Note: the PDK is modified. The flow below ran on ASAP7 with modified .lib files, in which the cells' delays, pin capacitances and power were randomly rescaled. The results are therefore not those of the original ASAP7. The other PDK files (.lef, .gds, wire RC) are unchanged.

<file path="config.mk">
export PLATFORM = asap7
export DESIGN_NAME = fifo_axis_drain
export DESIGN_NICKNAME = d
export VERILOG_FILES = /design/src/rtl/fifo_axis_drain.sv
export SDC_FILE = /design/constraint.sdc
export NUM_CORES = 1
export LEC_CHECK = 0
export BC_NLDM_LIB_FILES = /design/modified/asap7sc7p5t_AO_RVT_FF_nldm_211120.lib /design/modified/asap7sc7p5t_INVBUF_RVT_FF_nldm_220122.lib /design/modified/asap7sc7p5t_OA_RVT_FF_nldm_211120.lib /design/modified/asap7sc7p5t_SIMPLE_RVT_FF_nldm_211120.lib /design/modified/asap7sc7p5t_SEQ_RVT_FF_nldm_220123.lib
export BUFFER_PORTS_ARGS = -buffer_cell BUFx2_ASAP7_75t_R
export CORE_MARGIN = 1.2
export CORE_UTILIZATION = 35
export CORNER = BC
export CTS_BUF_LIST = BUFx8_ASAP7_75t_R
export DETAILED_ROUTE_END_ITERATION = 7
export HOLD_SLACK_MARGIN = 6.0
export PLACE_DENSITY = 0.6
export SYNTH_ARGS = -nofsm -noshare
export SYNTH_HDL_FRONTEND = slang
export SYNTH_SLANG_ARGS = --single-unit
export TNS_END_PERCENT = 100
</file>
<file path="constraint.sdc">
# times in ps, capacitances in fF
create_clock -name clk -period 190 [get_ports clk]
set_input_delay 28.5 -clock clk [delete_from_list [all_inputs] [get_ports clk]]
set_output_delay 28.5 -clock clk [all_outputs]
set_load 1 [all_outputs]
</file>
<file path="src/rtl/fifo_axis_drain.sv">
// rtl/fifo_axis_drain.sv - FIFO-to-AXI-Stream drain with 2-entry skid buffer and burst tlast
// Optional macro FIFO_AXIS_DRAIN_STATS_EN adds saturating beat_cnt/burst_cnt outputs.
module fifo_axis_drain #(
    parameter int DATA_W    = 16,
    parameter int BURST_LEN = 4,
    parameter int CNT_W     = 2
) (
    input  logic              clk,
    input  logic              rstp,
    input  logic              en,
    input  logic [DATA_W-1:0] fifo_dout,
    input  logic              fifo_emptyp,
    output logic              fifo_readp,
    output logic [DATA_W-1:0] m_tdata,
    output logic              m_tvalid,
    input  logic              m_tready,
    output logic              m_tlast,
`ifdef FIFO_AXIS_DRAIN_STATS_EN
    output logic [15:0]       beat_cnt,
    output logic [15:0]       burst_cnt,
`endif
    output logic              busy
);

    localparam logic [CNT_W-1:0] LAST_CNT = CNT_W'(BURST_LEN - 1);

    logic [1:0]        occ;
    logic              rd_pend;
    logic [CNT_W-1:0]  cnt;
    logic [DATA_W-1:0] entry0;
    logic [DATA_W-1:0] entry1;
    logic              pop;
    logic [2:0]        fill;
    logic              cap_hi;

    assign pop  = m_tvalid & m_tready;
    assign fill = {1'b0, occ} + {2'b00, rd_pend} - {2'b00, pop};

    // Credit rule: count the in-flight read so the buffer can never overflow.
    assign fifo_readp = en & ~fifo_emptyp & ~rstp & (fill < 3'd2);

    // Capture slot is occ - pop; a pending read guarantees occ <= 1.
    assign cap_hi = ((occ == 2'd1) & ~pop) | ((occ == 2'd2) & pop);

    assign m_tvalid = (occ != 2'd0);
    assign m_tdata  = entry0;
    assign m_tlast  = m_tvalid & (cnt == LAST_CNT);
    assign busy     = (occ != 2'd0) | rd_pend;

    always_ff @(posedge clk) begin
        if (rstp) begin
            occ     <= 2'd0;
            rd_pend <= 1'b0;
            cnt     <= '0;
            entry0  <= '0;
            entry1  <= '0;
        end else begin
            occ     <= fill[1:0];
            rd_pend <= fifo_readp;
            if (pop) begin
                entry0 <= entry1;
                cnt    <= (cnt == LAST_CNT) ? '0 : cnt + 1'b1;
            end
            // Capture after the shift so a simultaneous pop/capture lands in entry0.
            if (rd_pend) begin
                if (cap_hi) begin
                    entry1 <= fifo_dout;
                end else begin
                    entry0 <= fifo_dout;
                end
            end
        end
    end

`ifdef FIFO_AXIS_DRAIN_STATS_EN
    always_ff @(posedge clk) begin
        if (rstp) begin
            beat_cnt  <= 16'h0000;
            burst_cnt <= 16'h0000;
        end else begin
            if (pop && beat_cnt != 16'hFFFF) begin
                beat_cnt <= beat_cnt + 16'h0001;
            end
            if (pop && m_tlast && burst_cnt != 16'hFFFF) begin
                burst_cnt <= burst_cnt + 16'h0001;
            end
        end
    end
`endif

endmodule

</file>
<file path="asap7_excerpts/config.mk">
# Excerpt of asap7/config.mk
# A value set with ?= is a default, which the design's own settings replace.
export DONT_USE_CELLS          = *x1p*_ASAP7* *xp*_ASAP7*
export DONT_USE_CELLS          += SDF* ICG*
export MIN_ROUTING_LAYER       ?= M2
export MIN_CLK_ROUTING_LAYER   ?= M4
export MAX_ROUTING_LAYER       ?= M7
</file>
<file path="asap7_excerpts/tech.lef">
# Excerpt of asap7/lef/asap7_tech_1x_201209.lef
LAYER M1
  TYPE ROUTING ;
  DIRECTION VERTICAL ;
  PITCH 0.036 ;
  WIDTH 0.018 ;
END M1
LAYER M2
  TYPE ROUTING ;
  DIRECTION HORIZONTAL ;
  WIDTH 0.018 ;
  PITCH 0.045 0.036 ;
END M2
LAYER M3
  TYPE ROUTING ;
  DIRECTION VERTICAL ;
  PITCH 0.036 ;
  WIDTH 0.018 ;
END M3
LAYER M4
  TYPE ROUTING ;
  DIRECTION HORIZONTAL ;
  PITCH 0.048 ;
  WIDTH 0.024 ;
END M4
LAYER M5
  TYPE ROUTING ;
  DIRECTION VERTICAL ;
  PITCH 0.048 ;
  WIDTH 0.024 ;
END M5
LAYER M6
  TYPE ROUTING ;
  DIRECTION HORIZONTAL ;
  PITCH 0.064 ;
  WIDTH 0.032 ;
END M6
LAYER M7
  TYPE ROUTING ;
  DIRECTION VERTICAL ;
  PITCH 0.064 ;
  WIDTH 0.032 ;
  TYPE ROUTING ;
  DIRECTION VERTICAL ;
END M7
# Excerpt of asap7/lef/asap7sc7p5t_28_R_1x_220121a.lef
SITE asap7sc7p5t
  CLASS CORE ;
  SIZE 0.054 BY 0.270 ;
END asap7sc7p5t
</file>
<file path="asap7_excerpts/setRC.tcl">
# Excerpt of asap7/setRC.tcl
# kohm/um and fF/um, for estimates until the routed wires are extracted.
set_layer_rc -layer M2 -resistance 4.62311E-02 -capacitance 1.84542E-01
set_layer_rc -layer M3 -resistance 3.63251E-02 -capacitance 1.53955E-01
set_layer_rc -layer M4 -resistance 2.03083E-02 -capacitance 1.89434E-01
set_layer_rc -layer M5 -resistance 1.93005E-02 -capacitance 1.71593E-01
set_layer_rc -layer M6 -resistance 1.18619E-02 -capacitance 1.76146E-01
set_layer_rc -layer M7 -resistance 1.25311E-02 -capacitance 1.47030E-01
set_wire_rc -signal -resistance 3.23151E-02 -capacitance 1.73323E-01
set_wire_rc -clock -resistance 5.13971E-02 -capacitance 1.44549E-01
</file>
<file path="asap7_excerpts/modified/cells.lib">
/* Modified .lib (not the original ASAP7 values) */
/* Excerpt of the modified library that the flow read. It holds, for a selection of cell families,
   the type with the most total area after synthesis (run 1). It also covers part of the worst setup
   path after layout (run 1). Delay tables are given for some arcs of that path, cut to the rows and
   columns near its slews and loads. Where several tables fit an arc's edges, the slowest sets its
   delay; tables that set no delay on this path are left out. Further tables are examples, with
   their first few index points only. Units and nominal conditions, the same in each file, are given
   once. Everything else is left out. */
/* /design/modified/asap7sc7p5t_AO_RVT_FF_nldm_211120.lib (modified) */
library (asap7sc7p5t_AO_RVT_FF_nldm_211120) {
  delay_model : table_lookup;
  capacitive_load_unit (1,ff);
  leakage_power_unit : "1pW";
  time_unit : "1ps";
  voltage_unit : "1V";
  input_threshold_pct_fall : 50;
  input_threshold_pct_rise : 50;
  nom_voltage : 0.77;
  output_threshold_pct_fall : 50;
  output_threshold_pct_rise : 50;
  slew_lower_threshold_pct_fall : 10;
  slew_lower_threshold_pct_rise : 10;
  slew_upper_threshold_pct_fall : 90;
  slew_upper_threshold_pct_rise : 90;
  lu_table_template (delay_template_7x7_x1) {
    variable_1 : input_net_transition;
    variable_2 : total_output_net_capacitance;
  }
  power_lut_template (power_template_7x7_x1) {
    variable_1 : input_transition_time;
    variable_2 : total_output_net_capacitance;
  }
  cell (AO211x2_ASAP7_75t_R) {
    area : 0.23328;
    leakage_power () {
      value : 175.878;
    }
    pin (Y) {
      direction : output;
      function : "(A1 * A2) + (B) + (C)";
      max_capacitance : 92.16;
      internal_power () {
        related_pin : "C";
        when : "(!A1 * !A2 * !B)";
        rise_power (power_template_7x7_x1) {
          index_1 ("5, 10");
          index_2 ("1.44, 2.88, 5.76");
          values ( \
            "0.192636, 0.202097, 0.213769", \
            "0.181484, 0.190253, 0.201907" \
          );
        }
      }
    }
    pin (A1) {
      direction : input;
      capacitance : 0.74928;
    }
    pin (A2) {
      direction : input;
      capacitance : 0.710013;
    }
    pin (B) {
      direction : input;
      capacitance : 0.677838;
    }
    pin (C) {
      direction : input;
      capacitance : 0.708049;
    }
  }
  cell (AO21x2_ASAP7_75t_R) {
    area : 0.10206;
    pin (Y) {
      direction : output;
      function : "(A1 * A2) + (B)";
      max_capacitance : 92.16;
      timing () {
        related_pin : "B";
        timing_sense : positive_unate;
        timing_type : combinational;
        when : "(!A1 * A2)";
        cell_rise (delay_template_7x7_x1) {
          index_1 ("5, 10");
          index_2 ("1.44, 2.88");
          values ( \
            "13.3594, 15.9167", \
            "15.1376, 17.6929" \
          );
        }
      }
    }
    pin (A1) {
      direction : input;
      capacitance : 0.464726;
    }
    pin (A2) {
      direction : input;
      capacitance : 0.476668;
    }
    pin (B) {
      direction : input;
      capacitance : 0.476858;
    }
  }
}
/* /design/modified/asap7sc7p5t_INVBUF_RVT_FF_nldm_220122.lib (modified) */
library (asap7sc7p5t_INVBUF_RVT_FF_nldm_211120) {
  lu_table_template (delay_template_7x7_x1) {
    variable_1 : input_net_transition;
    variable_2 : total_output_net_capacitance;
  }
  cell (BUFx3_ASAP7_75t_R) {
    area : 0.08748;
    leakage_power () {
      value : 146.121;
    }
    pin (Y) {
      direction : output;
      function : "A";
      max_capacitance : 92.16;
      timing () {
        related_pin : "A";
        timing_sense : positive_unate;
        timing_type : combinational;
        cell_rise (delay_template_7x7_x1) {
          index_1 ("10, 20");
          index_2 ("1.44, 2.88");
          values ( \
            "15.097, 16.9942", \
            "18.1993, 20.1193" \
          );
        }
      }
    }
    pin (A) {
      direction : input;
      capacitance : 0.672708;
    }
  }
  cell (INVx1_ASAP7_75t_R) {
    area : 0.04374;
    leakage_power () {
      value : 26.093;
    }
    pin (Y) {
      direction : output;
      function : "!A";
      max_capacitance : 46.08;
      timing () {
        related_pin : "A";
        timing_sense : negative_unate;
        timing_type : combinational;
        cell_rise (delay_template_7x7_x1) {
          index_1 ("5, 10, 20");
          index_2 ("0.72, 1.44, 2.88");
          values ( \
            "6.28063, 8.66876, 13.3451", \
            "8.06795, 10.7023, 15.3576", \
            "10.5973, 14.0966, 19.6106" \
          );
        }
      }
    }
    pin (A) {
      direction : input;
      capacitance : 0.670042;
    }
  }
}
/* /design/modified/asap7sc7p5t_OA_RVT_FF_nldm_211120.lib (modified) */
library (asap7sc7p5t_OA_RVT_FF_nldm_211120) {
  lu_table_template (delay_template_7x7_x1) {
    variable_1 : input_net_transition;
    variable_2 : total_output_net_capacitance;
  }
  power_lut_template (power_template_7x7_x1) {
    variable_1 : input_transition_time;
    variable_2 : total_output_net_capacitance;
  }
  cell (OA211x2_ASAP7_75t_R) {
    area : 0.11664;
    leakage_power () {
      value : 141.732;
    }
    pin (Y) {
      direction : output;
      function : "(A1 * B * C) + (A2 * B * C)";
      max_capacitance : 92.16;
      internal_power () {
        related_pin : "C";
        when : "(!A1 * A2 * B)";
        rise_power (power_template_7x7_x1) {
          index_1 ("5, 10, 20");
          index_2 ("1.44, 2.88");
          values ( \
            "0.29992, 0.307761", \
            "0.297139, 0.304714", \
            "0.293687, 0.300086" \
          );
        }
      }
    }
    pin (A1) {
      direction : input;
      capacitance : 0.633164;
    }
    pin (A2) {
      direction : input;
      capacitance : 0.66739;
    }
    pin (B) {
      direction : input;
      capacitance : 0.51131;
    }
    pin (C) {
      direction : input;
      capacitance : 0.523295;
    }
  }
  cell (OA21x2_ASAP7_75t_R) {
    area : 0.10206;
    pin (Y) {
      direction : output;
      function : "(A1 * B) + (A2 * B)";
      max_capacitance : 92.16;
      timing () {
        related_pin : "A1";
        timing_sense : positive_unate;
        timing_type : combinational;
        cell_rise (delay_template_7x7_x1) {
          index_1 ("20, 40, 80");
          index_2 ("1.44, 2.88, 5.76");
          values ( \
            "27.7126, 31.2006, 37.2189", \
            "33.4305, 37.0058, 43.0959", \
            "41.0198, 44.6436, 50.6809" \
          );
        }
      }
    }
    pin (A1) {
      direction : input;
      capacitance : 0.723478;
    }
    pin (A2) {
      direction : input;
      capacitance : 0.758733;
    }
    pin (B) {
      direction : input;
      capacitance : 0.744496;
    }
  }
}
/* /design/modified/asap7sc7p5t_SIMPLE_RVT_FF_nldm_211120.lib (modified) */
library (asap7sc7p5t_SIMPLE_RVT_FF_nldm_250407) {
  lu_table_template (delay_template_7x7) {
    variable_1 : input_net_transition;
    variable_2 : total_output_net_capacitance;
  }
  cell (AND2x2_ASAP7_75t_R) {
    area : 0.08748;
    cell_leakage_power : 120.634;
    leakage_power () {
      value : 120.634;
    }
    pin (Y) {
      direction : output;
      function : "(A * B)";
      max_capacitance : 92.16;
    }
    pin (A) {
      direction : input;
      capacitance : 0.576838;
    }
    pin (B) {
      direction : input;
      capacitance : 0.588551;
    }
  }
  cell (AND4x1_ASAP7_75t_R) {
    area : 0.10206;
    pin (Y) {
      direction : output;
      function : "(A * B * C * D)";
      max_capacitance : 46.08;
      timing () {
        related_pin : "A";
        timing_sense : positive_unate;
        timing_type : combinational;
        cell_rise (delay_template_7x7) {
          index_1 ("10, 20, 40");
          index_2 ("0.72, 1.44");
          values ( \
            "20.5957, 23.5374", \
            "23.2388, 26.1671", \
            "27.0985, 30.0821" \
          );
        }
      }
    }
    pin (A) {
      direction : input;
      capacitance : 0.670742;
    }
    pin (B) {
      direction : input;
      capacitance : 0.626136;
    }
    pin (C) {
      direction : input;
      capacitance : 0.624353;
    }
    pin (D) {
      direction : input;
      capacitance : 0.642657;
    }
  }
  cell (NAND2x1_ASAP7_75t_R) {
    area : 0.08748;
    cell_leakage_power : 59.8787;
    leakage_power () {
      value : 59.8787;
    }
    pin (Y) {
      direction : output;
      function : "(!A) + (!B)";
      max_capacitance : 46.08;
      timing () {
        related_pin : "A";
        timing_sense : negative_unate;
        timing_type : combinational;
        cell_rise (delay_template_7x7) {
          index_1 ("5, 10, 20");
          index_2 ("0.72, 1.44");
          values ( \
            "8.84063, 11.1232", \
            "10.7091, 13.0053", \
            "14.0155, 16.7476" \
          );
        }
      }
    }
    pin (A) {
      direction : input;
      capacitance : 1.24083;
    }
    pin (B) {
      direction : input;
      capacitance : 1.24263;
    }
  }
  cell (NOR2x1_ASAP7_75t_R) {
    area : 0.08748;
    cell_leakage_power : 38.992;
    leakage_power () {
      value : 38.992;
    }
    pin (Y) {
      direction : output;
      function : "(!A * !B)";
      max_capacitance : 46.08;
      timing () {
        related_pin : "A";
        timing_sense : negative_unate;
        timing_type : combinational;
        cell_rise (delay_template_7x7) {
          index_1 ("5, 10");
          index_2 ("0.72, 1.44");
          values ( \
            "8.3746, 10.7062", \
            "9.87886, 12.2849" \
          );
        }
      }
    }
    pin (A) {
      direction : input;
      capacitance : 1.1766;
    }
    pin (B) {
      direction : input;
      capacitance : 1.19253;
    }
  }
  cell (OR3x2_ASAP7_75t_R) {
    area : 0.10206;
    cell_leakage_power : 119.373;
    leakage_power () {
      value : 119.373;
    }
    pin (Y) {
      direction : output;
      function : "(A) + (B) + (C)";
      max_capacitance : 92.16;
      timing () {
        related_pin : "A";
        timing_sense : positive_unate;
        timing_type : combinational;
        cell_rise (delay_template_7x7) {
          index_1 ("5, 10");
          index_2 ("1.44, 2.88, 5.76");
          values ( \
            "8.90975, 10.6292, 13.7313", \
            "10.0923, 11.81, 14.9191" \
          );
        }
      }
    }
    pin (A) {
      direction : input;
      capacitance : 0.693845;
    }
    pin (B) {
      direction : input;
      capacitance : 0.649922;
    }
    pin (C) {
      direction : input;
      capacitance : 0.682012;
    }
  }
  cell (XNOR2x2_ASAP7_75t_R) {
    area : 0.16038;
    cell_leakage_power : 157.452;
    leakage_power () {
      value : 157.452;
    }
    pin (Y) {
      direction : output;
      function : "(A * B) + (!A * !B)";
      max_capacitance : 92.16;
      timing () {
        related_pin : "A";
        timing_sense : non_unate;
        timing_type : combinational;
        cell_rise (delay_template_7x7) {
          index_1 ("5, 10, 20");
          index_2 ("1.44, 2.88, 5.76");
          values ( \
            "23.2235, 25.763, 30.3223", \
            "24.5176, 27.0631, 31.6178", \
            "26.7824, 29.3247, 33.8912" \
          );
        }
      }
    }
    pin (A) {
      direction : input;
      capacitance : 0.941549;
    }
    pin (B) {
      direction : input;
      capacitance : 0.882476;
    }
  }
}
/* /design/modified/asap7sc7p5t_SEQ_RVT_FF_nldm_220123.lib (modified) */
library (asap7sc7p5t_SEQ_RVT_FF_nldm_220123) {
  lu_table_template (delay_template_7x7) {
    variable_1 : input_net_transition;
    variable_2 : total_output_net_capacitance;
  }
  power_lut_template (passive_power_template_7x1) {
    variable_1 : input_transition_time;
  }
  cell (DFFHQNx1_ASAP7_75t_R) {
    area : 0.2916;
    leakage_power () {
      value : 207.963;
    }
    pin (QN) {
      direction : output;
      function : "IQN";
      max_capacitance : 46.08;
    }
    pin (CLK) {
      direction : input;
      capacitance : 0.438488;
      internal_power () {
        when : "(!D * !QN)";
        fall_power (passive_power_template_7x1) {
          index_1 ("5, 10, 20");
          values ( \
            "0.883225, 0.876096, 0.86975" \
          );
        }
      }
    }
    pin (D) {
      direction : input;
      capacitance : 0.521934;
    }
    ff (IQN,IQNN) {
      clocked_on : "CLK";
      next_state : "!D";
    }
  }
  cell (DFFHQNx2_ASAP7_75t_R) {
    area : 0.30618;
    pin (QN) {
      direction : output;
      function : "IQN";
      max_capacitance : 92.16;
      timing () {
        related_pin : "CLK";
        timing_sense : non_unate;
        timing_type : rising_edge;
        cell_rise (delay_template_7x7) {
          index_1 ("10, 20, 40");
          index_2 ("1.44, 2.88, 5.76");
          values ( \
            "33.1605, 36.281, 41.2742", \
            "35.2566, 38.3767, 43.3498", \
            "38.2987, 41.4244, 46.397" \
          );
        }
      }
    }
    pin (CLK) {
      direction : input;
      capacitance : 0.438446;
    }
    pin (D) {
      direction : input;
      capacitance : 0.522105;
    }
    ff (IQN,IQNN) {
      clocked_on : "CLK";
      next_state : "!D";
    }
  }
}
</file>
Results with the modified .lib:
## Use of the excerpt's cells after synthesis (run 1)

Cells by type:

| library cell | number | total area (µm²) |
|---|---|---|
| DFFHQNx1 | 37 | 10.789 |
| AO211x2 | 16 | 3.732 |
| OA211x2 | 16 | 1.866 |
| AND2x2 | 20 | 1.750 |
| INVx1 | 39 | 1.706 |
| NAND2x1 | 18 | 1.575 |
| BUFx3 | 14 | 1.225 |
| XNOR2x2 | 4 | 0.642 |
| AND4x1 | 2 | 0.204 |
| OA21x2 | 2 | 0.204 |
| OR3x2 | 2 | 0.204 |
| NOR2x1 | 1 | 0.087 |
| other types (12) | 65 | 6.678 |
| total | 236 | 30.662 |

## Worst setup path after layout (run 1), arc by arc

With extracted wires. A load is pins plus wire; the timer also models wire resistance, so a delay can differ from the table's value at that load.

- Path kind: reg2out
- Launch clock arrival: 41.2 ps

Arcs:

| library cell | arc | edges | wire delay to the input (ps) | input slew (ps) | output load (fF) | cell delay (ps) |
|---|---|---|---|---|---|---|
| DFFHQNx2 | CLK->QN | rise->rise | 0.0 | 12.5 | 4.94 | 40.2 |
| OA21x2 | A1->Y | rise->rise | 0.4 | 22.3 | 0.56 | 26.2 |
| AO21x2 | B->Y | rise->rise | 0.0 | 8.8 | 1.63 | 15.0 |
| AND4x1 | A->Y | rise->rise | 0.2 | 10.9 | 0.75 | 20.9 |
| BUFx3 | A->Y | rise->rise | 0.1 | 10.7 | 1.29 | 15.1 |

- Arrival time: 159.5 ps
- Data required time: 161.5 ps
- Setup slack: 2.0 ps

Results with the modified .lib:
==> results.yml, run 1 <==
logic_synthesis:
  synth_top_cell_by_area: "DFFHQNx1_ASAP7_75t_R"
  ys.flop_type: "DFFHQNx1_ASAP7_75t_R"
  yosys.cell_types.count: 24
  ys_seq_area_frac: 0.352
  post_synth_main_area_contributors: "DFFHQNx1_ASAP7_75t_R 35%, AO211x2_ASAP7_75t_R 12%, AO32x1_ASAP7_75t_R 6.1%"
  syn_inst: 236
  synth_warnings: 1
  post-synth-top-count-cell: "INVx1_ASAP7_75t_R"
  ys_seq_elements: 37
  postSynthNetCount: 257
  post_synth_most_frequent_cells: "39 x INVx1_ASAP7_75t_R, 37 x DFFHQNx1_ASAP7_75t_R, 20 x AND2x2_ASAP7_75t_R, 18 x AO21x1_ASAP7_75t_R, 18 x NAND2x1_ASAP7_75t_R"
  asyncSetResetFlopFracSynth: 0
  syn-cell-area_um2: 30.7
  yosys.area.top_type_share: 0.352
  synth_area_per_cell_um2: 0.130
clocking:
  clk_latency_ps: 41
  clkTransAtPathRegs_ps: 13
  cts_buffers: 5
  clock_tree.buffer_depth: 2
  cts_tree: "built"
  cts.sinks: 37
  cts_root_buf: "BUFx8_ASAP7_75t_R"
  cts_max_level: 2
floorplanning:
  die_y_um: 11.8
  chipWidth_um: 11.8
  floorplan.rows: 34
  core-area_um2: 85.3
  floorplan.die_area_um2: 138
  io-pin-count: 41
  initial_utilization: 0.360
global_routing:
  grt_overflow: 0
  grt_first_pass_wirelength_um: 900
  vias_in_the_first_global_route: 1859
  grt.total_usage: 0.0516
  pin_count_of_the_biggest_net_entering_global_routing: 31
final_layout:
  final_core_util: 0.414
  syn2layout_area_growth_pct: 15.2
  layout-drive-gt1-share: 0.513
  insertedDiodeCount: 0
  layout.nets: 289
critical_path:
  cp-end-kind: "output port"
  worstReg2RegEnd: "m_tdata[13]"
  worst_path_cell_trace: "OA21x2 > AO21x2 > AND4x1 > BUFx3"
  slowest_delay_ps: 40
  worst_ep_required_ps: 162
  worst-path-stages: 4
  critical_path_class: "reg -> out"
  timing.reg2reg.setup_slack_ps: 14
  cp_launch_type: "register"
  crit_arrival_ps: 160
  critical_path.slowest_cell: "DFFHQNx2_ASAP7_75t_R"
  worstPathMaxFanout: 6
  r2r-start: "occ[0]"
  cp.buffers_inverters: 1
  rr_worst_depth: 5
  critical-path-top-delay-family: "compound AO/OA/AOI/OAI gates"
run_status:
  result_of_the_run: "complete, no violations"
flow_run:
  drv_cap: 0
drt:
  drt.antenna.violating_nets: 0
  postRouteWirelength_um: 575
  drcViolationCount: 0
  routed_via_density: 5.96
  drtPass1Iterations: 4
  initialDrtViolationCount: 53
  vias: 2007
  routed_wire_length_per_instance_um: 1.71
timing:
  finalSetupViolCount: 0
  fmax_mhz: 5320
  max_slew_margin: 0.809
  finalHoldWorstSlack_ps: 8.07
  finalHoldViolCount: 0
  min_period_over_period: 0.990
  slew_violations: 0
  final.setup_skew_ps: 1.73
  worstMarginPinSlew_ps: 61.1
  postLayoutSetupSlackWorst_ps: 1.96
  timing.final.crit_period_ps: 188
  grt_setup_unrepaired: "yes"
hold_path:
  min_path_type: "in -> reg"
  worstHoldStart: "fifo_emptyp"
  worst_hold_path.num_cells: 3
  min_to: "rd_pend"
place:
  globalplace.congestion: 0.509
  dp_slack_ps: 1.17
  half_perimeter_wire_length_after_detailed_placement_um: 397
  io_buffers: 40
power:
  ir_drop_v: 0.00736
  power.static_leakage_nw: 29.3
  power.density_nw_per_um2: 27800
## power breakdown
part           internal [mW]  switching [mW]
combinational          0.125          0.0682
sequential             0.391         0.00838
clock                  0.294          0.0949
total                  0.810           0.171
## state kept, by name, indices dropped and copies added (netlist names)
| name | cells |
|---|---|
| cnt | 2 |
| entry1 | 16 |
| rd_pend | 1 |
| m_tdata | 16 |
| occ | 2 |
## kinds of logic after synthesis
kind of cell / Yosys count / share of synthesized area
buffers and inverters: 76 / 0.172
AO/OA/AOI/OAI: 69 / 0.309
AND/OR/NAND/NOR: 50 / 0.147
flip-flops: 37 / 0.352
XOR/XNOR: 4 / 0.0209
## tightest hold or removal path, stage by stage
cell	delay, ps
BUFx2_ASAP7_75t_R	11
INVx1_ASAP7_75t_R	7
AND4x1_ASAP7_75t_R	12
## worst max path at each step
| stage | endpoint | slack (ps) | from |
|---|---|---|---|
| global route | fifo_readp | -3 | occ[0] |
| global placement | entry1[8] | 3 | m_tready |
| detailed placement | entry1[8] | 1 | m_tready |
| floorplan | m_tdata[14] | 14 | occ[0] |
| CTS | fifo_readp | 1 | occ[1] |
| finish | fifo_readp | 2 | occ[0] |
## repair_timing
action,4_1_cts,5_1_grt
endpoints found under the hold margin,1,0
setup buffers,7,3
pin swaps,1,1
endpoints found under the setup margin,2,17
hold buffers,1,0
resized for setup,4,0
## final cells by class
cell class	count	area, um^2
inverters	41	1.84
fillers	453	49.9
clock buffers	7	1.22
flip-flops and latches	37	10.8
well taps	68	1.98
multi-input cells	123	14.6
repair buffers	60	4.78
clock inverters	1	0.0583
## metal layers
layer  GRT usage  routed length (um)  up-vias
M4        0.0236                  46       29
M5        0.0135                  19        0
M7             0                   0        -
M3        0.0959                 262       97
M2         0.119                 246     1038
M1             -                   -      843
M6             0                   0        0
## metrics by stage
stage	cell area, um^2	instances	setup TNS, ps	total power [mW]
floorplan	30.7	236	0	0.576
global placement	33.0	318	0	0.588
detailed placement	33.0	318	0	0.588
CTS	35.0	334	0	0.986
global route	35.3	337	-2.89	1.01
finish	35.3	337	0	0.981
## cells in the final DEF (no fill, tap or decap)
cell type             instances
OR3x2_ASAP7_75t_R             2
INVx1_ASAP7_75t_R            39
DFFHQNx2_ASAP7_75t_R          2
AO32x1_ASAP7_75t_R           16
AND4x1_ASAP7_75t_R            2
OA21x2_ASAP7_75t_R            2
OR4x2_ASAP7_75t_R             1
AND3x2_ASAP7_75t_R            3
OA31x2_ASAP7_75t_R            1
BUFx6f_ASAP7_75t_R            2
DFFHQNx1_ASAP7_75t_R         35
NOR2x1_ASAP7_75t_R            1
BUFx2_ASAP7_75t_R            40
AO211x2_ASAP7_75t_R          16
AND2x2_ASAP7_75t_R           20
AO21x1_ASAP7_75t_R           17
OA211x2_ASAP7_75t_R          16
AO21x2_ASAP7_75t_R            1
BUFx8_ASAP7_75t_R             7
INVx3_ASAP7_75t_R             1
XNOR2x2_ASAP7_75t_R           4
INVx2_ASAP7_75t_R             2
AND3x1_ASAP7_75t_R            3
BUFx3_ASAP7_75t_R            18
NAND2x1_ASAP7_75t_R          18
(Power assumes the default switching activity.)
==> run 2: changes to the inputs <==
- clock period: 190 -> 180 ps (I/O delays scaled with it)
Results with the modified .lib:
==> results.yml, run 2 (synthesized netlist as in run 1, its figures left out) <==
run_status:
  result_of_the_run: "complete, but fails checks"
  failed_checks: "negative setup slack"
drt:
  top_layer_used: "M5"
  postRouteWirelength_um: 599
  drcViolationCount: 0
  m4_wire_length_um: 50
  initialDrtViolationCount: 46
  vias: 2063
  routed_via_density: 6.12
  routed_wire_length_per_instance_um: 1.78
  drt-m2-wl_um: 252
  m3_routed_wirelength_um: 277
  drtPass1Iterations: 2
  drt.antenna.violating_nets: 0
final_layout:
  layout_common_cells: "40 x BUFx2_ASAP7_75t_R, 39 x INVx1_ASAP7_75t_R, 35 x DFFHQNx1_ASAP7_75t_R, 20 x AND2x2_ASAP7_75t_R"
  final.fill_count: 475
  multi_input_gate_area_in_the_final_layout_um2: 14.7
  layout.area.seq_um2: 10.8
  layout.nets: 289
  layout-drive-gt1-share: 0.509
  design_area_um2: 35.3
  syn2layout_area_growth_pct: 15.1
  layout.cells.most_common: "BUFx2_ASAP7_75t_R"
  insertedDiodeCount: 0
clocking:
  cts_max_level: 2
  cts.sinks: 37
  clock_tree.buffer_depth: 2
  clk_latency_ps: 42
  cts_root_buf: "BUFx8_ASAP7_75t_R"
  cts_buffers: 5
  cts_tree: "built"
  clkTransAtPathRegs_ps: 13
timing:
  worstMarginPinSlew_ps: 53.6
  finalHoldWorstSlack_ps: 13.0
  slew_violations: 0
  max_slew_margin: 0.833
  min_period_over_period: 1.08
  postLayoutSetupSlackWorst_ps: -13.8
  finalSetupViolCount: 10
  timing.final.crit_period_ps: 194
  fmax_mhz: 5160
  finalHoldViolCount: 0
  grt_setup_unrepaired: "yes"
  final.setup_skew_ps: 2.00
  finalSetupTns_ps: -25.1
flow_run:
  drv_cap: 0
global_routing:
  grt.total_usage: 0.0536
  grt_overflow: 0
  vias_in_the_first_global_route: 2007
  grt_first_pass_wirelength_um: 940
  pin_count_of_the_biggest_net_entering_global_routing: 30
power:
  power.density_nw_per_um2: 27500
  power_mw: 0.972
  power.static_leakage_nw: 29.3
  ir_drop_v: 0.00653
hold_path:
  min_path_type: "in -> reg"
  worst_hold_path.num_cells: 3
place:
  io_buffers: 40
  dp_slack_ps: -4.14
  postPlaceCellArea_um2: 33.4
  globalplace.congestion: 0.501
  half_perimeter_wire_length_after_detailed_placement_um: 404
critical_path:
  cp_launch_type: "register"
  worst_ep_required_ps: 153
  worstPathMaxFanout: 4
  cp-end-kind: "output port"
  crit_arrival_ps: 167
  critical_path_class: "reg -> out"
  rr_worst_depth: 5
floorplanning:
  initial_utilization: 0.360
  floorplan.rows: 34
  io-pin-count: 41
  floorplan.die_area_um2: 138
  core-area_um2: 85.3
  chipWidth_um: 11.8
  die_y_um: 11.8
-- run 2: cell count changes in the layout (fill, tap and decap cells not counted), sizes merged --
| cell | delta |
|---|---|
| BUF | -3 |
| INV | +2 |
| OA21 | +1 |
-- run 2: per-stage QoR --
step           cells  utilization
2_1_floorplan    236            -
3_3_place_gp     321        0.391
3_5_place_dp     321        0.391
4_1_cts          335        0.412
5_1_grt          337        0.414
6_report         337        0.414
-- run 2: final timing paths --
| kind | startpoint | end | slack [ps] |
|---|---|---|---|
| worst min register to register | entry1[6] | m_tdata[6] | 46 |
| worst max register to register | occ[0] | m_tdata[7] | -2 |
| worst max-delay path | occ[0] | fifo_readp | -14 |
| worst min-delay path | en | rd_pend | 13 |
-- run 2: routing by layer --
metal | up-vias | global-route usage
M7 | - | 0
M6 | 0 | 0
M5 | 0 | 0.0129
M4 | 26 | 0.0221
M3 | 103 | 0.102
M2 | 1089 | 0.124
M1 | 845 | -
-- run 2: cell type report --
class,count,area share
Timing Repair Buffer,59,0.138
Multi-Input combinational cell,124,0.417
Sequential cell,37,0.306
Inverter,41,0.0520
Clock buffer,5,0.0248
Clock inverter,3,0.00578
Tap cell,68,0.0562
-- run 2: what timing repair did --
action,in CTS,in global routing
setup buffers,5,0
endpoints found under the hold margin,1,1
setup endpoints to repair,4,35
resized for setup,7,1
pin swaps,10,17
gates cloned,0,1
hold buffers,1,1
-- run 2: worst max-delay path: stages, from the launching register on --
cell	delay, ps
DFFHQNx2_ASAP7_75t_R	39
BUFx6f_ASAP7_75t_R	17
AO21x1_ASAP7_75t_R	13
AO21x1_ASAP7_75t_R	18
AND4x1_ASAP7_75t_R	22
BUFx3_ASAP7_75t_R	15
-- run 2: power breakdown --
part	leakage [nW]	switching, mW	internal, mW
Sequential	8.50	0.00853	0.413
Clock	0.957	0.107	0.231
Combinational	19.8	0.0744	0.138
==> run 3: changes to the inputs <==
- HOLD_SLACK_MARGIN: 6.0 -> not set
- REMOVE_ABC_BUFFERS: not set -> 1
- clock period: 180 -> 240 ps (I/O delays scaled with it)
Results with the modified .lib:
==> results.yml, run 3 (synthesized netlist as in run 1, its figures left out) <==
final_layout:
  layout_common_cells: "40 x BUFx2_ASAP7_75t_R, 39 x INVx1_ASAP7_75t_R, 37 x DFFHQNx1_ASAP7_75t_R, 20 x AND2x2_ASAP7_75t_R"
  layout.area.seq_um2: 10.8
  layout-drive-gt1-share: 0.475
  final_core_util: 0.399
  layout.cells.non_filler: 323
  insertedDiodeCount: 0
  syn2layout_area_growth_pct: 10.9
  multi_input_gate_area_in_the_final_layout_um2: 14.6
  final.fill_count: 432
  layout.cells.most_common: "BUFx2_ASAP7_75t_R"
  design_area_um2: 34.0
  layout.nets: 275
global_routing:
  vias_in_the_first_global_route: 1882
  grt.total_usage: 0.0500
  grt_overflow: 0
  pin_count_of_the_biggest_net_entering_global_routing: 26
  grt_first_pass_wirelength_um: 890
place:
  dp_slack_ps: 32.1
  io_buffers: 40
  half_perimeter_wire_length_after_detailed_placement_um: 399
  globalplace.congestion: 0.511
  postPlaceCellArea_um2: 32.7
  placedCellCount: 315
drt:
  postRouteWirelength_um: 563
  drtPass1Iterations: 3
  drt.antenna.violating_nets: 0
  vias: 1948
  routed_via_density: 6.03
  initialDrtViolationCount: 59
  drcViolationCount: 0
  routed_wire_length_per_instance_um: 1.74
clocking:
  cts_tree: "built"
  clock_tree.buffer_depth: 2
  cts.repair_timing.setup_buffer_count: 0
  clkTransAtPathRegs_ps: 12
  clk_latency_ps: 41
  cts_max_level: 2
  cts_buffers: 5
  cts.sinks: 37
  cts_root_buf: "BUFx8_ASAP7_75t_R"
  number_of_cells_upsized_or_downsized_after_cts: 0
  postCtsHoldBufs: 0
critical_path:
  critical_path_class: "reg -> out"
  r2r-start: "occ[0]"
  slowest_delay_ps: 50
  worstPathMaxFanout: 9
  critPathCapture: "fifo_readp"
  timing.reg2reg.setup_slack_ps: 57
  cp-end-kind: "output port"
  worst_path_cell_trace: "OA21x2 > AO21x1 > AND4x1 > BUFx2"
  worstReg2RegEnd: "entry1[13]"
  worst_ep_required_ps: 204
  critPathLaunch: "occ[0]"
  rr_worst_depth: 4
  crit_arrival_ps: 184
  critical_path.slowest_cell: "DFFHQNx1_ASAP7_75t_R"
  cp_launch_type: "register"
timing:
  worstMarginPinSlew_ps: 65.0
  grt_setup_unrepaired: "no"
  timing.final.crit_period_ps: 220
  postLayoutSetupSlackWorst_ps: 20.0
  finalHoldWorstSlack_ps: 9.03
  min_period_over_period: 0.917
  max_slew_margin: 0.797
  slew_violations: 0
  finalHoldViolCount: 0
  finalSetupViolCount: 0
  final.setup_skew_ps: 1.69
  fmax_mhz: 4540
  finalSetupTns_ps: 0
hold_path:
  min_path_type: "in -> reg"
  worst_hold_path.num_cells: 2
floorplanning:
  die_y_um: 11.8
  core-area_um2: 85.3
  initial_utilization: 0.360
  io-pin-count: 41
  floorplan.rows: 34
  floorplan.die_area_um2: 138
  chipWidth_um: 11.8
flow_run:
  drv_cap: 0
power:
  power_mw: 0.759
  power.static_leakage_nw: 27.3
  power.density_nw_per_um2: 22300
  ir_drop_v: 0.00581
run_status:
  result_of_the_run: "complete, no violations"
[run 3: worst min-delay path by stage]
stage | start | to | slack (ps)
3_3_place_gp | entry1[15] | m_tdata[15] | 47
5_1_grt | en | rd_pend | 8
6_report | en | rd_pend | 9
2_1_floorplan | en | rd_pend | 37
3_5_place_dp | entry1[15] | m_tdata[15] | 48
4_1_cts | en | rd_pend | 9
[run 3: critical path: cells and delay by family, from the launching register on]
| kind | cells | cell delay (ps) |
|---|---|---|
| AO/OA/AOI/OAI | 2 | 52 |
| AND/OR/NAND/NOR | 1 | 24 |
| flip-flops | 1 | 50 |
| buffers and inverters | 1 | 16 |
[run 3: final cells by class]
type / instances / area share
Clock inverter: 1 / 0.00172
Timing Repair Buffer: 46 / 0.103
Sequential cell: 37 / 0.317
Clock buffer: 7 / 0.0360
Tap cell: 68 / 0.0583
Multi-Input combinational cell: 123 / 0.430
Inverter: 41 / 0.0540
[run 3: per-layer routing]
layer	vias up	global-route usage	wire, um
M4	24	0.0209	42
M2	1014	0.115	251
M1	815	-	-
M5	0	0.0144	23
M7	-	0	0
M6	0	0	0
M3	95	0.0938	245
[run 3: power by group]
part	internal (mW)	total, mW	switching [mW]
logic	0.0845	0.135	0.0501
clock network	0.233	0.307	0.0741
registers	0.309	0.318	0.00830
